File: src/rtl/display_scan.sv
// Four-digit multiplexed display scanner: latches a BCD value once per frame and presents one
// nibble, its active-low anode and decimal point per slot to the seven-segment decoder.
module display_scan #(
  parameter int unsigned REFRESH_DIV = 50000,
  parameter int unsigned CNT_W       = 16
) (
  input  logic        clk,
  input  logic        rst_n,
  input  logic        enable,
  input  logic [15:0] value,
  input  logic        blank_lz,
  input  logic [3:0]  dp_mask,
  output logic [3:0]  digit,
  output logic [3:0]  an,
  output logic        dp,
  output logic        frame_start
);

  localparam logic [CNT_W-1:0] CntMax = CNT_W'(REFRESH_DIV - 1);

  logic [CNT_W-1:0] count_q, count_d;
  logic [1:0]       idx_q, idx_d;
  logic [15:0]      shadow_q, shadow_d;
  logic             load_pending_q, load_pending_d;
  logic             tick, load;
  logic [3:0]       an_d, digit_d;
  logic             dp_d;
  logic             lz_zero, slot_blank;

  always_comb begin
    tick           = enable && (count_q == CntMax);
    load           = enable && (load_pending_q || (tick && (idx_q == 2'd3)));
    count_d        = '0;
    idx_d          = '0;
    load_pending_d = 1'b1;
    if (enable) begin
      count_d        = tick ? '0 : count_q + CNT_W'(1);
      idx_d          = tick ? idx_q + 2'd1 : idx_q;
      load_pending_d = load ? 1'b0 : load_pending_q;
    end
    shadow_d = load ? value : shadow_q;
  end

  // Outputs are derived from next-state idx/shadow so they move on the same edge.
  always_comb begin
    unique case (idx_d)
      2'd0:    lz_zero = 1'b0;
      2'd1:    lz_zero = (shadow_d[15:4] == 12'h000);
      2'd2:    lz_zero = (shadow_d[15:8] == 8'h00);
      default: lz_zero = (shadow_d[15:12] == 4'h0);
    endcase
    slot_blank = blank_lz && lz_zero;
    an_d       = 4'b1111;
    digit_d    = 4'hF;
    dp_d       = 1'b1;
    if (enable && !slot_blank) begin
      an_d    = ~(4'b0001 << idx_d);
      digit_d = shadow_d[{idx_d, 2'b00} +: 4];
      dp_d    = ~dp_mask[idx_d];
    end
  end

  always_ff @(posedge clk or negedge rst_n) begin
    if (!rst_n) begin
      count_q        <= '0;
      idx_q          <= '0;
      shadow_q       <= 16'h0000;
      load_pending_q <= 1'b1;
      an             <= 4'b1111;
      digit          <= 4'hF;
      dp             <= 1'b1;
      frame_start    <= 1'b0;
    end else begin
      count_q        <= count_d;
      idx_q          <= idx_d;
      shadow_q       <= shadow_d;
      load_pending_q <= load_pending_d;
      an             <= an_d;
      digit          <= digit_d;
      dp             <= dp_d;
      frame_start    <= load;
    end
  end

endmodule

File: config.mk
export PLATFORM = ihp-sg13g2
export DESIGN_NAME = display_scan
export DESIGN_NICKNAME = d
export VERILOG_FILES = /design/src/rtl/display_scan.sv
export SDC_FILE = /design/constraint.sdc
export NUM_CORES = 1
export LEC_CHECK = 0
export BUFFER_PORTS_ARGS = -buffer_cell sg13g2_buf_2
export CAP_MARGIN = 20
export CORE_MARGIN = 24
export CORE_UTILIZATION = 35
export CTS_CLUSTER_SIZE = 5
export DETAILED_ROUTE_END_ITERATION = 6
export PLACE_DENSITY = 0.64
export SYNTH_ARGS = -nofsm -noshare
export SYNTH_HDL_FRONTEND = slang
export SYNTH_SLANG_ARGS = --single-unit
File: constraint.sdc
create_clock -name clk -period 2.21 [get_ports clk]
set_input_delay 0.1105 -clock clk [delete_from_list [all_inputs] [get_ports clk]]
set_output_delay 0.1105 -clock clk [all_outputs]
set_load 0.05 [all_outputs]
== Word level (Yosys, flattened, before mapping) ==
Cells that the tools add are included.
Widths: inputs -> output; s select.

* Add/sub/neg operators: 2
* Magnitude comparators: 1
* Equal/unequal tests: 5
* Shifts and indexed selects: 2
* Multiplexer cells: 13
* Bitwise logic cells: 2
* Reductions and logical operators: 11

{| class="wikitable"
|+ Operators with widths
! kind !! number
|-
| $mux 16 || 3
|-
| $add 16x1->16 const B || 1
|-
| $eq 16x16->1 const B || 1
|-
| $shiftx 16x5->4 || 1
|-
| $logic_not 12->1 || 1
|-
| $logic_not 8->1 || 1
|-
| $mux 4 || 2
|-
| $logic_and 1x1->1 || 5
|-
| $eq 2x2->1 const B || 2
|-
| $logic_not 4->1 || 1
|-
| $mux 1 || 4
|-
| $mux 2 || 2
|-
| $not 4->4 || 1
|-
| $shl 1x2->4 const A || 1
|-
| $lt 2x3->1 const B || 1
|-
| $pmux 1 s3 || 1
|-
| $add 2x1->2 const B || 1
|-
| $bmux 1 s2 || 1
|-
| $eq 2x1->1 const B || 1
|-
| $logic_not 2->1 || 1
|-
| $ne 2x1->1 const B || 1
|-
| $logic_not 1->1 || 1
|-
| $logic_or 1x1->1 || 1
|-
| $not 1->1 || 1
|}

* Register bits after elaboration: 45
* Input bits: 24
* Output and inout port bits: 10
* Logic and storage cells: 44

== Depth between registers and ports, before layout ==
* Depth in word-level cells: 12
* Depth in mapped cells: 10

== Worst setup path before layout ==
No wires, ideal clock.

* Path kind: flip-flop to flip-flop
* Start: reg count_q[0]
* End: reg digit[3]
* Library setup time: 0.132 ns
* Data arrival time: 1.404 ns
* Data required time: 2.078 ns
* Slack: 0.674 ns
* Cell stages (with the launch flop): 11
* Buffers on the path: 3
* Period minus slack after synthesis: 1.536 ns
* Cell sequence: dfrbpq_1 nand4_1 nor4_2 nand4_1 buf_4 nand2_2 buf_8 buf_8 mux4_1 mux2_1 nor3_1

* Word-level cells in the longest chain between the ends: 12

{| class="wikitable"
|+ Ends and longest elaborated chain
! item !! line !! source
|-
| from (decl) || 21 || <nowiki>logic [CNT_W-1:0] count_q, count_d;</nowiki>
|-
| from (signal assigned) || 74 || <nowiki>count_q <= count_d;</nowiki>
|-
| $eq 16x16->1 * || 31 || <nowiki>tick = enable && (count_q == CntMax);</nowiki>
|-
| $logic_and 1x1->1 * || 31 ||
|-
| $logic_and 1x1->1 || 32 || <nowiki>load = enable && (load_pending_q || (tick && (idx_q == 2'd3)));</nowiki>
|-
| $logic_or 1x1->1 || 32 ||
|-
| $logic_and 1x1->1 || 32 ||
|-
| $mux 16 || 41 || <nowiki>shadow_d = load ? value : shadow_q;</nowiki>
|-
| $logic_not 12->1, or another cell as far along || 48 || <nowiki>2'd1: lz_zero = (shadow_d[15:4] == 12'h000);</nowiki>
|-
| $pmux 1 s3 || 46 || <nowiki>unique case (idx_d)</nowiki>
|-
| $logic_and 1x1->1 || 52 || <nowiki>slot_blank = blank_lz && lz_zero;</nowiki>
|-
| $logic_not 1->1 || 56 || <nowiki>if (enable && !slot_blank) begin</nowiki>
|-
| $logic_and 1x1->1 || 56 ||
|-
| $mux 4 * || 56 ||
|-
| to (signal assigned) || 79 || <nowiki>digit <= digit_d;</nowiki>
|-
| to (decl) || 13 || <nowiki>output logic [3:0] digit,</nowiki>
|}

Mark *: on every way between the ends. The rest lies on a longest branch, timed or not.
A chain may end at the register's enable or synchronous reset.

== Worst setup path in the final report ==
* Start: reg count_q[0]
* End: reg digit[0]

Same word-level chain as after synthesis.

==> impl_metrics.json <==
{
  "crit_arrival_ns": 1.95,
  "fin_crit_sh_pct": 84.28,
  "root_buffer": "buf_4",
  "dp_cells": 248,
  "hpwlAfterDp_mm": 5.603,
  "hold_depth": 2,
  "layout.cells.most_common": "dfrbpq_1",
  "syn_nets": 232,
  "dr.first_iter.drc_count": 83,
  "totalNegativeSetupSlack_ns": 0,
  "start_util_pct": 36.26,
  "relSlewSlack_pct": 85.27,
  "setup_ws_ns": 0.3474,
  "fmax_mhz": 536.9,
  "cts_buffer_depth": 2,
  "drc": 0,
  "die_y_microns": 157.6,
  "synth_mux_area_share_pct": 15.85,
  "startpoint": "count_q[0]$_DFF_PN0_",
  "die_width_microns": 157.6,
  "reg2reg_from": "count_q[0]$_DFF_PN0_",
  "drive_above_1_share_pct": 18.39,
  "holdWs_ns": 0.08517,
  "crit_path_end_kind": "flop",
  "path_cells": "nand4_1, nor4_2, nand4_1, nand2_2, buf_1, mux4_1, mux2_1, nor3_1",
  "final_cells": 261,
  "worstPathRequired_ns": 2.29,
  "critPathMaxStageDelay_ns": 0.29,
  "cts_setup_buffers": 0,
  "tapCellCount": 0,
  "grt_pass1_vias": 1816,
  "clk_pin_slew_ns": 0.05,
  "startpoint_type": "flop",
  "drv_fanout": 0,
  "antenna_found_initial": 0,
  "wire_per_inst_microns": 27.56,
  "avgSynthCellArea_sq_um": 20.19,
  "antenna_cells": 0,
  "synth_warnings": 1,
  "wl_metal4_microns": 115,
  "reg2reg_to": "digit[0]$_DFF_PN1_",
  "cpMaxStageDelayCell": "mux4_1",
  "nets": 284,
  "hold_viol": 0,
  "drv_cap": 0,
  "setup_viol": 0,
  "critPathTopFamily": "simple AND/OR/NAND/NOR gates",
  "cts_tree": "done",
  "synth_comb_area_leader": "simple AND/OR/NAND/NOR gates",
  "synthDistinctLibCells": 32,
  "synth_compound_area_share_pct": 3.714,
  "io_pins": 34,
  "viasPerCell": 6.356,
  "cts_sinks": 45,
  "wl_metal2_mm": 3.771,
  "grt_max_degree": 9,
  "total_leakage_power_nw": 450.4,
  "peakVddDrop_mv": 2.380,
  "final_cell_mix": "45 x dfrbpq_1, 33 x buf_2, 22 x nor2_1, 22 x mux2_1, 18 x inv_1",
  "place.gp.congestion": 0.4626,
  "min-delay-start": "value[0]",
  "crit_fanout": 7,
  "worst_pin_slew_ns": 0.3693,
  "insertion_delay_ns": 0.23,
  "synth_xor_area_share_pct": 5.529,
  "cts_made_buffers": 9,
  "cts_max_level": 3,
  "path_common_cell": "nand4_1",
  "skew_ns": 0.008579,
  "cp_num_cells": 8,
  "synth-seq-cells": 45,
  "grt_pass1_wl_mm": 11.43,
  "crit_buf_inv": 1,
  "firstDrtPassIters": 4,
  "critPathKind": "flop to flop",
  "hold_class": "primary input to flop",
  "place_ws_ns": 0.4055,
  "period_needed_ns": 1.863,
  "coreArea_sq_um": 11580,
  "synth.cell_area_sq_um": 4200,
  "die_area_sq_um": 24820,
  "worstRegToRegCells": 8,
  "fillers": 719,
  "slew_violations": 0,
  "vias": 1659,
  "ant_nets": 0,
  "wl_metal3_mm": 3.305,
  "grt_usage_pct": 4.115,
  "status": "completed",
  "overflow": 0,
  "areaGrowthSynthToFinish_pct": 11.23,
  "io_buffers": 33,
  "synthSimpleGateAreaFrac_pct": 18.10,
  "rsz0062_at_grt": "no",
  "drt-total-wl_mm": 7.193,
  "rows": 28,
  "rrSetupSlack_ns": 0.35,
  "holdPathEnd": "shadow_q[0]$_DFF_PN0_",
  "synthCells": 208,
  "fin_util_pct": 40.34,
  "powerDensity_nw_per_um2": 356.0,
  "synth_seq_area_share_pct": 52.48
}
power breakdown:
group	total, mW	switching [mW]	internal (mW)
registers	1.18	0.0238	1.16
logic	0.149	0.0720	0.0766
clock network	0.333	0.179	0.154
registers in the layout (all words and copies together) (netlist names):
register        count
dp                  1
idx_q               2
an                  4
digit               4
frame_start         1
load_pending_q      1
shadow_q           16
count_q            16
synthesized netlist by cell type, drive strengths merged:
library cell	n	area share, %
a21o	3	0.91
a21oi	2	0.43
a221oi	3	1.0
a22oi	1	0.26
and2	5	1.1
and3	3	0.91
and4	2	0.69
buf	8	2.4
dfrbpq	45	52
inv	15	1.9
mux2	22	9.5
mux4	7	6.3
nand2	13	2.3
nand2b	4	0.99
nand3	7	1.5
nand4	4	1.0
nor2	22	3.8
nor3	7	1.5
nor4	11	3.4
o21ai	5	1.1
or2	1	0.22
or3	1	0.30
or4	1	0.35
xnor2	7	2.4
xor2	9	3.1
per-layer routing:
metal | track usage (%) | part of all wire (%) | vias up
Metal2 | 10.04 | 52 | 749
Metal4 | 0.01859 | 1.6 | 0
Metal1 | - | - | 883
Metal5 | 0 | 0 | -
Metal3 | 6.761 | 46 | 27
repair_timing:
item                                   CTS  global route
endpoints found under the hold margin    0             1
hold buffers                             0             1
resized for setup                        0             0
how the worst max path moves through the flow:
stage,end,slack (ns)
after global placement,digit[2]$_DFF_PN1_,0.46
after floorplan,digit[3]$_DFF_PN1_,0.67
final,digit[0]$_DFF_PN1_,0.35
after detailed placement,digit[0]$_DFF_PN1_,0.41
after CTS,digit[0]$_DFF_PN1_,0.37
after global routing,digit[0]$_DFF_PN1_,0.19
through the flow:
stage,power [mW],cell area [sq um]
3_3_place_gp,1.342,4509
6_report,1.663,4672
3_5_place_dp,1.343,4509
5_1_grt,1.721,4672
4_1_cts,1.670,4656
2_1_floorplan,1.287,4200
cells by family (layout without fill, tap and decap cells):
logic type | after synthesis | in the layout
multiplexers | 29 | 29
XOR/XNOR | 16 | 16
flip-flops | 45 | 45
AO/OA/AOI/OAI | 14 | 14
AND/OR/NAND/NOR | 81 | 81
buffers and inverters | 23 | 76
cell type report:
cell class                      count  area, sq um  share of cell area [%]
Timing Repair Buffer               49        424.6                   9.087
Clock inverter                      3        16.33                  0.3495
Sequential cell                    45         2205                   47.18
Multi-Input combinational cell    140         1814                   38.83
Clock buffer                        9        130.6                   2.796
Inverter                           15        81.65                   1.748
worst register-to-register path: cells and delay by family (launching register included):
family | cells | stage delay [ns]
buffers and inverters | 1 | 0.24
and+or+nand+nor | 5 | 0.82
muxes | 2 | 0.41
DFF | 1 | 0.24
Power figures use the tool's default switching activity.
